--- src/rtl/alu_writeback_stage.sv ---
// alu_writeback_stage: captures ALU results, maintains CPSR/sticky V, buffers writes to the register file.
// Latency: 1 cycle from accept to out_valid; CPSR/sticky_v change on the accepting edge.
// Backpressure: in_ready drops only when the FIFO is full and the head is not popping; compares always accepted.
//
// Ports:
//   clk, rst                  clock, asynchronous active-high reset
//   in_valid/in_ready         ALU result handshake (opcode, rd, r, N/Z/V/C, set_flags)
//   out_valid/out_ready       register-file write handshake (out_rd, out_data)
//   cpsr                      architectural flags {N,Z,C,V}
//   sticky_v, clr_sticky      sticky overflow and its synchronous clear
//   count                     result FIFO occupancy

// wb_fifo: generic circular buffer with registered storage and a combinational head read.
// Latency: a pushed word is visible at o_dat one cycle later (if the FIFO was empty).
// Backpressure: none internally; the caller must not push when full unless popping in the same cycle.
module wb_fifo #(
   parameter int W     = 20,
   parameter int DEPTH = 2
) (
   input  logic                   clk,
   input  logic                   rst,
   input  logic                   i_push,
   input  logic                   i_pop,
   input  logic [W-1:0]           i_dat,
   output logic [W-1:0]           o_dat,
   output logic [$clog2(DEPTH):0] o_count
);
   localparam int AW = $clog2(DEPTH);

   logic [W-1:0]  r_mem [DEPTH];
   logic [AW-1:0] r_wptr;
   logic [AW-1:0] r_rptr;
   logic [AW:0]   r_count;

   // Pointers are exactly AW bits wide, so DEPTH being a power of two
   // makes the natural overflow the modulo-DEPTH wrap.
   always_ff @(posedge clk or posedge rst) begin
      if (rst) begin
         for (int i = 0; i < DEPTH; i++) begin
            r_mem[i] <= '0;
         end
         r_wptr  <= '0;
         r_rptr  <= '0;
         r_count <= '0;
      end else begin
         if (i_push) begin
            r_mem[r_wptr] <= i_dat;
            r_wptr        <= r_wptr + 1'b1;
         end
         if (i_pop) begin
            r_rptr <= r_rptr + 1'b1;
         end
         case ({i_push, i_pop})
            2'b10:   r_count <= r_count + 1'b1;
            2'b01:   r_count <= r_count - 1'b1;
            default: r_count <= r_count;
         endcase
      end
   end

   assign o_dat   = r_mem[r_rptr];
   assign o_count = r_count;
endmodule

module alu_writeback_stage #(
   parameter int WIDTH = 16,
   parameter int DEPTH = 2,
   parameter int RD_W  = 4
) (
   input  logic                   clk,
   input  logic                   rst,
   input  logic                   in_valid,
   output logic                   in_ready,
   input  logic [4:0]             in_opcode,
   input  logic [RD_W-1:0]        in_rd,
   input  logic [WIDTH-1:0]       in_r,
   input  logic                   in_negative,
   input  logic                   in_zero,
   input  logic                   in_overflow,
   input  logic                   in_cout,
   input  logic                   in_set_flags,
   output logic                   out_valid,
   input  logic                   out_ready,
   output logic [RD_W-1:0]        out_rd,
   output logic [WIDTH-1:0]       out_data,
   output logic [3:0]             cpsr,
   output logic                   sticky_v,
   input  logic                   clr_sticky,
   output logic [$clog2(DEPTH):0] count
);
   localparam int CW = $clog2(DEPTH) + 1;
   localparam logic [CW-1:0] DEPTH_C = CW'(DEPTH);
   localparam logic [4:0] OP_CMP = 5'b00101;

   typedef struct packed {
      logic [RD_W-1:0]  rd;
      logic [WIDTH-1:0] dat;
   } wb_ent_t;

   logic          w_is_cmp;
   logic          w_accept;
   logic          w_push;
   logic          w_pop;
   logic          w_out_vld;
   logic [CW-1:0] w_count;
   logic [3:0]    w_flags;
   logic [3:0]    w_class_mask;
   logic [3:0]    w_upd_mask;
   wb_ent_t       w_wr_ent;
   wb_ent_t       w_head;

   logic [3:0]    r_cpsr;
   logic          r_sticky;

   assign w_is_cmp  = (in_opcode == OP_CMP);
   assign w_out_vld = (w_count != '0);
   assign w_pop     = w_out_vld & out_ready;

   // Ready never depends on in_valid; a popping head frees a slot this cycle.
   assign in_ready  = w_is_cmp | (w_count < DEPTH_C) | w_pop;
   assign w_accept  = in_valid & in_ready;
   assign w_push    = w_accept & ~w_is_cmp;

   assign w_wr_ent  = '{rd: in_rd, dat: in_r};

   wb_fifo #(
      .W     ($bits(wb_ent_t)),
      .DEPTH (DEPTH)
   ) u_fifo (
      .clk     (clk),
      .rst     (rst),
      .i_push  (w_push),
      .i_pop   (w_pop),
      .i_dat   (w_wr_ent),
      .o_dat   (w_head),
      .o_count (w_count)
   );

   // Flag vector in CPSR bit order {N,Z,C,V}.
   assign w_flags = {in_negative, in_zero, in_cout, in_overflow};

   // Which CPSR bits the presented opcode is allowed to load.
   always_comb begin
      w_class_mask = 4'b0000;
      if (w_is_cmp) begin
         w_class_mask = 4'b1111;
      end else if (in_set_flags) begin
         case (in_opcode) inside
            5'b00000, [5'b00110:5'b01100]:               w_class_mask = 4'b1100;
            [5'b11000:5'b11100]:                         w_class_mask = 4'b1110;
            [5'b00001:5'b00100], [5'b01111:5'b10011]:    w_class_mask = 4'b1111;
            default:                                     w_class_mask = 4'b0000;
         endcase
      end
   end

   assign w_upd_mask = w_accept ? w_class_mask : 4'b0000;

   always_ff @(posedge clk or posedge rst) begin
      if (rst) begin
         r_cpsr   <= 4'b0000;
         r_sticky <= 1'b0;
      end else begin
         r_cpsr <= (r_cpsr & ~w_upd_mask) | (w_flags & w_upd_mask);
         // A V=1 load outranks a same-cycle clear.
         if (w_upd_mask[0] & in_overflow) begin
            r_sticky <= 1'b1;
         end else if (clr_sticky) begin
            r_sticky <= 1'b0;
         end
      end
   end

   assign out_valid = w_out_vld;
   assign out_rd    = w_head.rd;
   assign out_data  = w_head.dat;
   assign cpsr      = r_cpsr;
   assign sticky_v  = r_sticky;
   assign count     = w_count;
endmodule

--- config.mk ---
export PLATFORM = asap7
export DESIGN_NAME = alu_writeback_stage
export DESIGN_NICKNAME = d
export VERILOG_FILES = /design/src/rtl/alu_writeback_stage.sv
export SDC_FILE = /design/constraint.sdc
export NUM_CORES = 1
export LEC_CHECK = 0
export ABC_CLOCK_PERIOD_IN_PS = 187
export CORE_MARGIN = 1
export CORE_UTILIZATION = 55
export CORNER = BC
export DETAILED_ROUTE_END_ITERATION = 10
export DONT_BUFFER_PORTS = 1
export GPL_TIMING_DRIVEN = 1
export PLACE_DENSITY = 0.86
export SLEW_MARGIN = 10
export SYNTH_ARGS = -nofsm -noshare
export SYNTH_HDL_FRONTEND = slang
export SYNTH_SLANG_ARGS = --single-unit
--- constraint.sdc ---
# times in ps, capacitances in fF
create_clock -name clk -period 187 [get_ports clk]
set_clock_uncertainty 15 [all_clocks]
set_input_delay 9.35 -clock clk [delete_from_list [all_inputs] [get_ports clk]]
set_output_delay 9.35 -clock clk [all_outputs]
set_load 10 [all_outputs]
# ---- Word level (Yosys, flattened, before mapping)
# Index checks and enable logic that the tools add are counted.
dict set report totals {
  ff_bits 49
  latch_bits 0
  mem_bits_rw 0
  mem_bits_ro 0
  inputBits 35
  out_inout_bits 29
  word_cells 65
  mem_count 0
}
dict set report op_classes {
  addsub 4
  multipliers 0
  div_mod_pow 0
  order_cmp 12
  eq_ne 3
  n_shift 0
  muxes 15
  bitwise 13
  n_reduce_logical 11
}
# op n
set ops {}
lappend ops {{$mux 20} 4}
lappend ops {{$bwmux 40} 1}
lappend ops {{$mux 4} 6}
lappend ops {{$demux 20 s1} 1}
lappend ops {{$le 5x5->1 const B} 2}
lappend ops {{$and 4x4->4} 2}
lappend ops {{$reduce_bool 2->1} 3}
lappend ops {{$eq 5x3->1 const B} 1}
lappend ops {{$ge 5x1->1 const B} 1}
lappend ops {{$ge 5x3->1 const B} 1}
lappend ops {{$ge 5x4->1 const B} 1}
lappend ops {{$ge 5x5->1 const B} 1}
lappend ops {{$le 5x3->1 const B} 1}
lappend ops {{$le 5x4->1 const B} 1}
lappend ops {{$logic_and 1x1->1} 5}
lappend ops {{$logic_not 5->1} 1}
lappend ops {{$and 1x1->1} 4}
lappend ops {{$ge 2x2->1 const B} 2}
lappend ops {{$not 1->2} 2}
lappend ops {{$not 4->4} 1}
lappend ops {{$or 4x4->4} 1}
lappend ops {{$pmux 2 s2} 1}
lappend ops {{$reduce_or 2->1} 2}
lappend ops {{$add 1x1->1 const B} 2}
lappend ops {{9 further kinds} 11}

# ---- Longest topological paths before layout
# Gate-level depths: netlist of run 1.
dict set report logic_depth {
  depth_word 12
  mapped_depth 8
  ltp_nobuf 5
}

# ---- By module
# A second synthesis of run 1 with hierarchy kept.
dict set report unflattened {
  cells_unflattened 279
  area_unflattened_um2 39.541
}
# module n_inst cells_per_inst area_each_um2 seq_area_each_um2
set modules_own_cells {}
lappend modules_own_cells {wb_fifo 1 218 32.455 16.680}
lappend modules_own_cells {alu_writeback_stage 1 61 7.086 1.895}

# ---- Worst setup path after synthesis of run 1
# OpenSTA, ideal clock, no wires.
dict set report synth_path {
  path_type {register to register}
  start {register u_fifo.r_count[1], in the netlist u_fifo.o_count[1]}
  end {register u_fifo.r_mem[35] in the netlist's numbering}
  setup_time_ps 14.6
  arrival_ps 163.7
  required_ps 157.4
  slack_ps -6.4
  path_stages_with_launch 7
  n_path_buf 1
  period_less_slack_ps 193.4
  cell_sequence {DFFASRHQNx1 > OR2x2 > NAND2x1 > OR3x2 > BUFx6f > NAND2x1 > OA21x2}
}
dict set report synth_via {
  elab_chain_len 5
  word_cells_on_any_way 7
  cone_classes {order compare (1); bitwise (5); reduce/logical (1)}
}
# element line
set synth_rtl {}
lappend synth_rtl {{start: declaration} 33} ;# logic [AW:0] r_count;
lappend synth_rtl {{start signal: assignment} 54} ;# 2'b10: r_count <= r_count + 1'b1;
lappend synth_rtl {{start signal: assignment} 55} ;# 2'b01: r_count <= r_count - 1'b1;
lappend synth_rtl {{start signal: assignment} 56} ;# default: r_count <= r_count;
lappend synth_rtl {{$lt 2x2->1 or $reduce_bool 2->1 (tied branches)} {120, 116}}
lappend synth_rtl {{$or 1x1->1 or $and 1x1->1 (tied branches)} {120, 117}}
lappend synth_rtl {{$or 1x1->1 (*)} 120} ;# assign in_ready = w_is_cmp | (w_count < DEPTH_C) | w_pop;
lappend synth_rtl {{$and 1x1->1 (*)} 121} ;# assign w_accept = in_valid & in_ready;
lappend synth_rtl {{$and 1x1->1 (*)} 122} ;# assign w_push = w_accept & ~w_is_cmp;
lappend synth_rtl {{end signal: indexed assignment} 47} ;# r_mem[r_wptr] <= i_dat;
lappend synth_rtl {{end: declaration} 30} ;# logic [W-1:0] r_mem [DEPTH];
# Every way passes the cells marked *; elsewhere a longest branch is shown, timed or not.
# A chain may end at the register's enable or synchronous reset.

# ---- Worst setup path after layout of run 1
dict set report layout_path {
  start {register u_fifo.r_count[1], in the netlist u_fifo.o_count[1]}
  end {register u_fifo.r_mem[37] in the netlist's numbering}
}
# Same word-level chain as after synthesis.

==> results of run 1 <==
==> worst max-delay path: cells and delay by family (launching register included) <==
family	cells	cell delay [ps]
flip-flops	1	47
AO/OA/AOI/OAI	1	17
buffers and inverters	1	21
AND/OR/NAND/NOR	4	77
==> per-layer routing <==
layer  wire length (um)  part of all wire
M2                  255              0.31
M3                  448              0.54
M4                   87              0.10
M5                   37             0.045
M6                    0                 0
M7                    0                 0
==> sequential cells by signal (all words and copies together), names as in the netlist <==
name / cells
u_fifo.o_count: 2
sticky_v: 1
u_fifo.r_rptr: 1
cpsr: 4
u_fifo.r_wptr: 1
u_fifo.r_mem: 40
==> where the power goes <==
group / total (W) / switching [W] / internal [W]
Sequential: 0.000842 / 0.000163 / 0.000680
Clock: 0.000175 / 0.000118 / 0.0000567
Combinational: 0.00159 / 0.000943 / 0.000650
Total: 0.00261 / 0.00122 / 0.00139
==> cells in the final DEF, fill, tap and decap left out, drive strengths merged <==
cell type,Yosys,routed
NOR2,3,3
AND4,2,2
NAND2,64,64
XOR2,1,1
AO32,1,1
AO21,1,1
OAI22,2,2
AO221,1,1
AOI21,3,3
OA21,66,66
INV,32,32
OR2,2,2
OR4,2,2
NOR3,2,2
DFFASRHQN,49,49
XNOR2,3,3
OR3,4,4
OA211,3,3
BUF,18,155
OAI21,2,2
AND2,2,2
AND3,3,3
TIEHI,1,49
==> through the flow <==
stage | instance area, um2 | instances | setup TNS (ps) | hold slack (ps)
5_1_grt | 53.4 | 512 | -433 | 0.0516
2_1_floorplan | 40.5 | 315 | -56.2 | -11.5
4_1_cts | 50.1 | 480 | -33.3 | -11.2
6_report | 53.4 | 512 | -188 | 1.81
3_3_place_gp | 41.9 | 370 | 0 | -11.3
3_5_place_dp | 41.9 | 370 | 0 | -11.1
==> cell families after synthesis <==
family / count (synthesis) / synth area share
xor+xnor: 4 / 0.0167
flops: 49 / 0.484
buf+inv: 50 / 0.0824
simple gates: 84 / 0.199
compound gates: 79 / 0.217
other cells: 1 / 0.00114
==> area by class of cell <==
cell class	count	area, um2
sequential	49	18.6
timing repair buffer	147	11.9
tie	49	2.14
fill	295	13.9
multi-input combinational	167	17.1
clock buffer	8	0.583
inverter	32	1.40
tap	60	1.75
==> timing repair <==
action	CTS	global route
setup endpoints to repair	37	61
pin swaps	0	8
setup buffers	1	4
resized for setup	6	17
hold buffers	101	24
gates cloned	0	4
endpoints found under the hold margin	98	36
==> how the worst max path moves through the flow <==
| stage | to | slack [ps] | cells past startpoint |
|---|---|---|---|
| finish | u_fifo.r_mem[37]$_DFFE_PP0P_ | -8 | 6 |
| global route | u_fifo.r_mem[37]$_DFFE_PP0P_ | -11 | 6 |
| detailed placement | u_fifo.r_mem[21]$_DFFE_PP0P_ | 4 | 6 |
| global placement | u_fifo.r_mem[18]$_DFFE_PP0P_ | 7 | 6 |
| CTS | out_data[7] | -2 | 3 |
| floorplan | u_fifo.r_mem[0]$_DFFE_PP0P_ | -2 | 6 |
==> impl_summary.log, run 1 <==
INFO  metric leakagePower = 29.1 nW
INFO  metric power_density = 48900 nW/um2
INFO  metric via_count = 3062
INFO  metric grt_util_m2 = 0.168
INFO  metric synth_warnings = 1
INFO  metric outcome = finished, violations left
INFO  metric cts_inserted_buffers = 5
INFO  metric vias_in_the_first_global_route = 2736
INFO  metric critical_path.endpoint_type = register
INFO  metric viasPerCell = 5.98
INFO  metric tightestPinTransition = 160 ps
INFO  metric minimum_setup_slack_among_reg_to_reg_paths = -8 ps
INFO  metric synth-async-reset-ratio = 1.00
INFO  metric synthFlopType = DFFASRHQNx1_ASAP7_75t_R
INFO  metric route.antenna.remaining_nets = 0
INFO  metric wire_per_inst = 1.62 um
INFO  metric place.port_buffers = 0
INFO  metric finalSetupViolations = 51
INFO  metric tritoncts_num_sinks = 49
INFO  metric firstDrtPassIters = 3
INFO  metric synth_cell_type_count = 28
INFO  metric r2r-start = u_fifo.o_count[1]$_DFFE_PP0P_
INFO  metric syn-instance-count = 267
INFO  metric synthDominantCellAreaShare = 0.484
INFO  metric cp_slowest_stage_delay = 47 ps
INFO  metric diode_insertion_count_for_antenna_repair = 0
INFO  metric syn-cell-area = 38.4 um2
INFO  metric critPathRequiredTime = 200 ps
INFO  metric criticalPathCategory = reg -> reg
INFO  metric crit_path_cell_trace = OR2x2 > NAND2x2 > OR3x2 > BUFx6f > NAND2x1 > OA21x2
INFO  metric drv_cap = 0
INFO  metric place_ws = 3.85 ps
INFO  metric ctsRootBufferMaster = BUFx2_ASAP7_75t_R
INFO  metric count_of_pins_on_the_block_boundary = 64
INFO  metric std_cell_rows = 30
INFO  metric coreArea = 67.4 um2
INFO  metric synth_top_area_cell = DFFASRHQNx1_ASAP7_75t_R
INFO  metric final.period_utilization = 1.04
INFO  metric power.total = 0.00261 W
INFO  metric grt_most_used_layer = M3
INFO  metric max_fanout_on_critical_path = 8
INFO  metric cts.reportedPaths.clkPinSlew = 30 ps
INFO  metric grt_start_max_net_pins = 50
INFO  metric yosys-top-cells-area = DFFASRHQNx1_ASAP7_75t_R 48%, OA21x2_ASAP7_75t_R 18%, NAND2x1_ASAP7_75t_R 15%, INVx1_ASAP7_75t_R 3.6%, BUFx6f_ASAP7_75t_R 1.5%
INFO  metric grt_util_m3 = 0.183
INFO  metric layout_setup_ws = -7.51 ps
INFO  metric crit_path_start = u_fifo.o_count[1]$_DFFE_PP0P_
INFO  metric drc_errors = 0
INFO  metric crit_slowest_cell = DFFASRHQNx1_ASAP7_75t_R
INFO  metric final.min_clock_period = 195 ps
INFO  metric route.final.wire_length = 829 um
INFO  metric place.detailed.hpwl = 446 um
INFO  metric maxSlewViolCount = 0
INFO  metric seq_area_frac_synth = 0.484
INFO  metric dieWidth = 10.4 um
INFO  metric worstReg2RegEnd = u_fifo.r_mem[37]$_DFFE_PP0P_
INFO  metric start_util = 0.570
INFO  metric grt_setup_unrepaired = yes
INFO  metric most_instantiated_library_cell_after_synthesis = OA21x2_ASAP7_75t_R
INFO  metric max-slew-margin-rel = 0.499
INFO  metric max-vdd-ir-drop = 11.5 mV
INFO  metric ctsLongestPathBuffers = 2
INFO  metric nNetsFinal = 486
INFO  metric global_route.overflow_total = 0
INFO  metric die_y = 10.4 um
INFO  metric grtUsagem4 = 0.0257
INFO  metric clk_latency = 41 ps
INFO  metric reg2reg_depth = 6
INFO  metric whs_path_depth = 5
INFO  metric synthToLayoutAreaGrowth = 39.2%
INFO  metric postSynthRegisterBits = 49
INFO  metric synthesis.area_per_instance = 0.144 um2
INFO  metric detail_route.iter0.violations = 68
INFO  metric start_kind = register
INFO  metric worstHoldEndpoint = cpsr[1]$_DFF_PP0_
INFO  metric grt_pass1_wl = 1200 um
INFO  metric crit_path_arrival_time = 207 ps
INFO  metric timing_hold_violations_final = 0
INFO  metric post_route_cells_drive_above_1_share = 0.538
INFO  metric top_cells_by_count_synth = 66 x OA21x2_ASAP7_75t_R, 64 x NAND2x1_ASAP7_75t_R, 49 x DFFASRHQNx1_ASAP7_75t_R
INFO  metric hp-class = in -> reg
INFO  metric fmax = 5140 MHz
INFO  metric htree_num_levels = 2
INFO  metric timing.hold.worst.start = in_valid
INFO  metric final_weighted_congestion_in_routability_driven_placement = 0.535
INFO  metric violations = setup timing
INFO  metric grtUsageTotal = 0.0852
INFO  metric die_area = 107 um2
INFO  metric final_core_utilization = 0.793
INFO  metric tritoncts = built
No activity file was read; power rests on OpenSTA's default activity.
==> run 2: changes to the inputs <==
Settings changed: ABC_CLOCK_PERIOD_IN_PS 187 to 240, GPL_ROUTABILITY_DRIVEN set to 0, PLACE_DENSITY 0.86 to 0.83.
Clock period 187 ps to 240 ps, I/O delays scaled along.
==> run 2 against run 1 <==
Net effect:
- the run now ends clean
- hold slack worse by 1.2 ps
- setup slack improved by 30 ps
- count of clock-buffer cells in the layout is 1 lower
- flip-flop and latch count unchanged
- critical path type unchanged
==> impl_summary.log, run 2 (synthesized netlist as in run 1, its figures left out) <==
INFO  metric max_flop_register = u_fifo.r_mem
INFO  metric ctsRootBufferMaster = BUFx2_ASAP7_75t_R
INFO  metric tightestPinTransition = 88.5 ps (-71.7 ps)
INFO  metric area_of_the_multi_input_gates = 16.6 um2 (-2.7%)
INFO  metric grt_setup_unrepaired = no
INFO  metric intPower = 0.00112 W (-19%)
INFO  metric place.detailed.hpwl = 446 um (about the same)
INFO  metric grt_start_max_net_pins = 50 (unchanged)
INFO  metric vias_in_the_first_global_route = 2781 (+1.6%)
INFO  metric start_util = 0.570 (unchanged)
INFO  metric final.period_utilization = 0.908 (-0.132)
INFO  metric drc_errors = 0 (unchanged)
INFO  metric fmax = 4590 MHz (-11%)
INFO  metric tritoncts_num_sinks = 49 (unchanged)
INFO  metric finalNonFillerCells = 510 (-0.39%)
INFO  metric fin_setup_tns = 0 ps (+188 ps)
INFO  metric route.final.wire_length = 782 um (-5.7%)
INFO  metric viasPerCell = 5.77 (-3.5%)
INFO  metric hp-class = in -> reg
INFO  metric ctsLongestPathBuffers = 2 (unchanged)
INFO  metric route.antenna.remaining_nets = 0 (unchanged)
INFO  metric layout_setup_ws = 22.0 ps (+29.5 ps)
INFO  metric count_of_pins_on_the_block_boundary = 64 (unchanged)
INFO  metric timing_hold_violations_final = 0 (unchanged)
INFO  metric grtUsageTotal = 0.0863 (+0.00111)
INFO  metric detail_route.iter0.violations = 69 (+1.5%)
INFO  metric die_area = 107 um2 (unchanged)
INFO  metric diode_insertion_count_for_antenna_repair = 0 (unchanged)
INFO  metric critPathRequiredTime = 257 ps (+57 ps)
INFO  metric dieWidth = 10.4 um (unchanged)
INFO  metric final_common_cell = BUFx2_ASAP7_75t_R
INFO  metric htree_num_levels = 2 (unchanged)
INFO  metric crit_path_arrival_time = 235 ps (+27 ps)
INFO  metric clock_power_share = 0.073 (+0.006)
INFO  metric finalSetupViolations = 0 (-100%)
INFO  metric clk_latency = 41 ps (about the same)
INFO  metric leakagePower = 26.9 nW (-7.5%)
INFO  metric flip_flop_count_of_the_largest_register_after_layout = 40 (unchanged)
INFO  metric netSwitchingPower = 0.000958 W (-22%)
INFO  metric postCtsResizedCells = 0 (-6)
INFO  metric postPlaceCellArea = 41.2 um2 (-1.6%)
INFO  metric tritoncts = built
INFO  metric holdBufCountCts = 101 (unchanged)
INFO  metric start_kind = register
INFO  metric place.port_buffers = 0 (unchanged)
INFO  metric max-vdd-ir-drop = 10.0 mV (-13%)
INFO  metric drv_cap = 0 (unchanged)
INFO  metric final_cell_area = 51.9 um2 (-2.9%)
INFO  metric criticalPathCategory = reg -> reg
INFO  metric grt_pass1_wl = 1220 um (+1.4%)
INFO  metric critical_path.endpoint_type = register
INFO  metric global_route.overflow_total = 0 (unchanged)
INFO  metric firstDrtPassIters = 4 (+1)
INFO  metric via_count = 2944 (-3.9%)
INFO  metric cts_inserted_buffers = 5 (unchanged)
INFO  metric outcome = finished clean
INFO  metric nFillCells = 320 (+8.5%)
INFO  metric coreArea = 67.4 um2 (unchanged)
INFO  metric synthToLayoutAreaGrowth = 35.2%
INFO  metric combinationalPowerShare = 0.617 (+0.007)
INFO  metric p_seq_frac = 0.310 (-0.013)
INFO  metric place_inst = 365 (-1.4%)
INFO  metric switching_part_of_the_total = 0.460 (-0.00842)
INFO  metric final.min_clock_period = 218 ps (+23.5 ps)
INFO  metric wire_per_inst = 1.53 um (-5.3%)
INFO  metric std_cell_rows = 30 (unchanged)
INFO  metric maxSlewViolCount = 0 (unchanged)
INFO  metric nNetsFinal = 484 (-0.41%)
INFO  metric cts.reportedPaths.clkPinSlew = 30 ps (about the same)
INFO  metric leading_cell_types_in_the_layout_fill_and_taps_excluded = 143 x BUFx2_ASAP7_75t_R, 66 x OA21x2_ASAP7_75t_R, 64 x NAND2x1_ASAP7_75t_R, 49 x DFFASRHQNx1_ASAP7_75t_R, 49 x TIEHIx1_ASAP7_75t_R
INFO  metric max-slew-margin-rel = 0.723 (+0.224)
INFO  metric die_y = 10.4 um (unchanged)
INFO  metric postCtsSetupBuffers = 0 (-1)
INFO  metric place_ws = 40.9 ps (+37.1 ps)
INFO  metric post_route_cells_drive_above_1_share = 0.518 (-0.0198)
INFO  metric max_fanout_on_critical_path = 24 (+16)
INFO  metric power_density = 40100 nW/um2 (-18%)
INFO  metric regArea = 18.6 um2 (unchanged)
-- run 2: metrics by stage --
step	util	hold slack (ps)	power, W
floorplan	-	-8.89	0.00169
global placement	0.612	-8.72	0.00172
detailed placement	0.612	-8.62	0.00173
CTS	0.731	-44.4	0.00203
global route	0.770	0.0983	0.00214
finish	0.770	0.652	0.00208
-- run 2: layout make-up --
class | instances | area share
Multi-Input combinational cell | 167 | 0.320
Sequential cell | 49 | 0.358
Clock inverter | 1 | 0.00140
Tie cell | 49 | 0.0413
Inverter | 32 | 0.0270
Tap cell | 60 | 0.0337
Clock buffer | 7 | 0.0118
Timing Repair Buffer | 145 | 0.207
-- run 2: path summary, 6_finish.rpt --
path,startpoint,depth (start not counted),slack (ps),to
min in group asynchronous,rst,5,1,u_fifo.r_mem[30]$_DFFE_PP0P_
worst max register to register,u_fifo.o_count[1]$_DFFE_PP0P_,7,22,u_fifo.r_mem[19]$_DFFE_PP0P_
max in group asynchronous,rst,6,151,cpsr[3]$_DFF_PP0_
worst min-delay path,in_opcode[2],3,0.7,u_fifo.r_wptr$_DFFE_PP0P_
worst min register to register,u_fifo.r_wptr$_DFFE_PP0P_,1,40,u_fifo.r_wptr$_DFFE_PP0P_
worst max-delay path,u_fifo.o_count[1]$_DFFE_PP0P_,7,22,u_fifo.r_mem[19]$_DFFE_PP0P_
-- run 2: power groups by stage --
| stage | combinational (W) | clock (W) | sequential, W |
|---|---|---|---|
| floorplan | 0.00104 | 0 | 0.000647 |
| global placement | 0.00107 | 0 | 0.000651 |
| detailed placement | 0.00107 | 0 | 0.000654 |
| CTS | 0.00124 | 0.000153 | 0.000645 |
| global route | 0.00133 | 0.000161 | 0.000655 |
| finish | 0.00128 | 0.000151 | 0.000646 |
-- run 2: layer usage --
metal  vias to the layer above  wire (um)  GRT usage
M1                        1169          -          -
M2                        1543        245      0.169
M3                         191        418      0.185
M4                          41         81     0.0316
M5                           0         36     0.0348
M6                           0          0          0
M7                           -          0          0
-- run 2: critical path, cell delays in order (launching register included) --
cell                     delay (ps)
DFFASRHQNx1_ASAP7_75t_R          47
OR2x2_ASAP7_75t_R                22
NAND2x1_ASAP7_75t_R              15
OR3x2_ASAP7_75t_R                28
BUFx3_ASAP7_75t_R                30
NAND2x1_ASAP7_75t_R              15
OA21x2_ASAP7_75t_R               17
BUFx2_ASAP7_75t_R                13
==> run 3: changes to the inputs <==
Settings changed: REMOVE_ABC_BUFFERS set to 1.
==> run 3 against run 2 <==
Net effect:
- first-iteration DRC count down 1.4%
- final area up 0.81%
- global-route usage barely moved
- critical path type unchanged
- highest routed layer unchanged
==> impl_summary.log, run 3 (synthesized netlist as in run 1, its figures left out) <==
INFO  metric max_flop_register = u_fifo.r_mem
INFO  metric grtUsageTotal = 0.0861 (-0.000212)
INFO  metric max-vdd-ir-drop = 8.52 mV (-15%)
INFO  metric drc_errors = 0 (unchanged)
INFO  metric diode_insertion_count_for_antenna_repair = 0 (unchanged)
INFO  metric leakagePower = 27.2 nW (+1.1%)
INFO  metric via_count = 3015 (+2.4%)
INFO  metric final_core_utilization = 0.777 (+0.00628)
INFO  metric vias_in_the_first_global_route = 2731 (-1.8%)
INFO  metric final_common_cell = BUFx2_ASAP7_75t_R
INFO  metric place.port_buffers = 0 (unchanged)
INFO  metric fin_setup_tns = 0 ps (unchanged)
INFO  metric finalSetupViolations = 0 (unchanged)
INFO  metric timing_hold_violations_final = 0 (unchanged)
INFO  metric ctsRootBufferMaster = BUFx2_ASAP7_75t_R
INFO  metric route.final.wire_length = 801 um (+2.4%)
INFO  metric dieWidth = 10.4 um (unchanged)
INFO  metric final.period_utilization = 0.963 (+0.0549)
INFO  metric flip_flop_count_of_the_largest_register_after_layout = 40 (unchanged)
INFO  metric hp-class = in -> reg
INFO  metric final.min_clock_period = 231 ps (+13.2 ps)
INFO  metric tritoncts = built
INFO  metric post_route_cells_drive_above_1_share = 0.524 (+0.00635)
INFO  metric drv_cap = 0 (unchanged)
INFO  metric nFillCells = 331 (+3.4%)
INFO  metric criticalPathCategory = reg -> reg
INFO  metric wire_per_inst = 1.55 um (+1.2%)
INFO  metric drt-m2-wl = 269 um (+9.8%)
INFO  metric outcome = finished clean
INFO  metric htree_num_levels = 2 (unchanged)
INFO  metric worst_path_most_repeated_cell = NAND2x1_ASAP7_75t_R
INFO  metric grt_start_max_net_pins = 32 (-36%)
INFO  metric start_kind = register
INFO  metric wl_m4 = 75 um (-7.4%)
INFO  metric layout_setup_ws = 8.83 ps (-13.2 ps)
INFO  metric grt_setup_unrepaired = no
INFO  metric fmax = 4330 MHz (-5.7%)
INFO  metric power_density = 39700 nW/um2 (-0.90%)
INFO  metric place.detailed.hpwl = 480 um (+7.8%)
INFO  metric route.antenna.remaining_nets = 0 (unchanged)
INFO  metric grt_util_m3 = 0.178 (-0.00685)
INFO  metric cp_slowest_stage_delay = 47 ps (about the same)
INFO  metric max_fanout_on_critical_path = 20 (-17%)
INFO  metric coreArea = 67.4 um2 (unchanged)
INFO  metric firstDrtPassIters = 6 (+2)
INFO  metric viasPerCell = 5.84 (+1.2%)
INFO  metric crit_slowest_cell = DFFASRHQNx1_ASAP7_75t_R
INFO  metric tritoncts_num_sinks = 49 (unchanged)
INFO  metric clk_latency = 40 ps (about the same)
INFO  metric grt_pass1_wl = 1230 um (+0.74%)
INFO  metric std_cell_rows = 30 (unchanged)
INFO  metric synthToLayoutAreaGrowth = 36.3%
INFO  metric detail_route.iter0.violations = 68 (-1.4%)
INFO  metric nNetsFinal = 490 (+1.2%)
INFO  metric crit_path_cell_trace = OR2x2 > NAND2x1 > OR3x2 > BUFx6f > NAND2x1 > OA21x2 > BUFx2
INFO  metric place_ws = 33.1 ps (-7.87 ps)
INFO  metric grt_most_used_layer = M3
INFO  metric maxSlewViolCount = 0 (unchanged)
INFO  metric ctsLongestPathBuffers = 2 (unchanged)
INFO  metric die_area = 107 um2 (unchanged)
INFO  metric count_of_pins_on_the_block_boundary = 64 (unchanged)
INFO  metric leading_cell_types_in_the_layout_fill_and_taps_excluded = 149 x BUFx2_ASAP7_75t_R, 66 x OA21x2_ASAP7_75t_R, 64 x NAND2x1_ASAP7_75t_R, 49 x DFFASRHQNx1_ASAP7_75t_R, 49 x TIEHIx1_ASAP7_75t_R
INFO  metric cts_inserted_buffers = 5 (unchanged)
INFO  metric die_y = 10.4 um (unchanged)
INFO  metric grt_util_m2 = 0.178 (+0.00890)
INFO  metric max-slew-margin-rel = 0.771 (+0.0479)
INFO  metric critPathRequiredTime = 254 ps (-3 ps)
INFO  metric global_route.overflow_total = 0 (unchanged)
INFO  metric tightestPinTransition = 73.2 ps (-15.3 ps)
INFO  metric critical_path.endpoint_type = register
INFO  metric start_util = 0.570 (unchanged)
INFO  metric crit_path_arrival_time = 245 ps (+10 ps)
INFO  metric dr_wl_m3 = 424 um (+1.4%)
INFO  metric grtUsagem4 = 0.0309 (-0.000744)
INFO  metric cts.reportedPaths.clkPinSlew = 34 ps (+4 ps)
run 3: changes by cell type in the layout (fill, tap and decap cells not counted), sizes merged:
cell  previous run  this run
BUF            152       158
run 3: worst paths after layout:
| path | start | to | slack (ps) | cells past startpoint |
|---|---|---|---|---|
| worst min register to register | u_fifo.r_wptr$_DFFE_PP0P_ | u_fifo.r_wptr$_DFFE_PP0P_ | 40 | 1 |
| worst min-delay path | in_zero | cpsr[2]$_DFF_PP0_ | 3 | 5 |
| worst max-delay path | u_fifo.o_count[1]$_DFFE_PP0P_ | u_fifo.r_mem[22]$_DFFE_PP0P_ | 9 | 7 |
| worst max register to register | u_fifo.o_count[1]$_DFFE_PP0P_ | u_fifo.r_mem[22]$_DFFE_PP0P_ | 9 | 7 |
| min in group asynchronous | rst | u_fifo.r_mem[7]$_DFFE_PP0P_ | 13 | 6 |
| max in group asynchronous | rst | u_fifo.r_mem[27]$_DFFE_PP0P_ | 154 | 7 |
run 3: timing repair:
action,in CTS,in global routing
endpoints found under the hold margin,67,31
hold buffers,103,39
gates resized for setup,0,0
setup buffers,0,0
run 3: area by class of cell:
cell class | count | area (um2) | area share
sequential | 49 | 18.6 | 0.355
tie | 49 | 2.14 | 0.0410
multi-input combinational | 167 | 16.6 | 0.317
tap | 60 | 1.75 | 0.0334
inverter | 32 | 1.40 | 0.0268
clock buffer | 7 | 0.510 | 0.00975
clock inverter | 1 | 0.0875 | 0.00167
timing repair buffer | 151 | 11.3 | 0.215
run 3: stage by stage:
stage,cell area (um2),hold slack [ps],cells,power (W)
floorplan,38.7,-8.89,297,0.00165
global placement,41.4,-8.71,366,0.00172
detailed placement,41.4,-8.50,366,0.00173
CTS,49.5,-44.1,477,0.00203
global route,52.3,0.534,516,0.00214
finish,52.3,2.55,516,0.00208
run 3: layer usage:
metal | share of wire | vias to the layer above
M3 | 0.53 | 182
M2 | 0.34 | 1613
M1 | - | 1181
M5 | 0.039 | 0
M6 | 0 | 0
M4 | 0.094 | 39
M7 | 0 | -
run 3: worst max-delay path: cells and delay by family, from the launching register on:
family          cells  cell delay, ps
buf+inv             2              40
flops               1              47
compound gates      1              17
simple gates        4              92
run 3: power breakdown:
| group | leakage, nW | internal [W] | switching (W) |
|---|---|---|---|
| logic | 20.8 | 0.000547 | 0.000748 |
| registers | 6.00 | 0.000529 | 0.000117 |
| clock network | 0.370 | 0.0000419 | 0.0000965 |
| total | 27.2 | 0.00112 | 0.000961 |
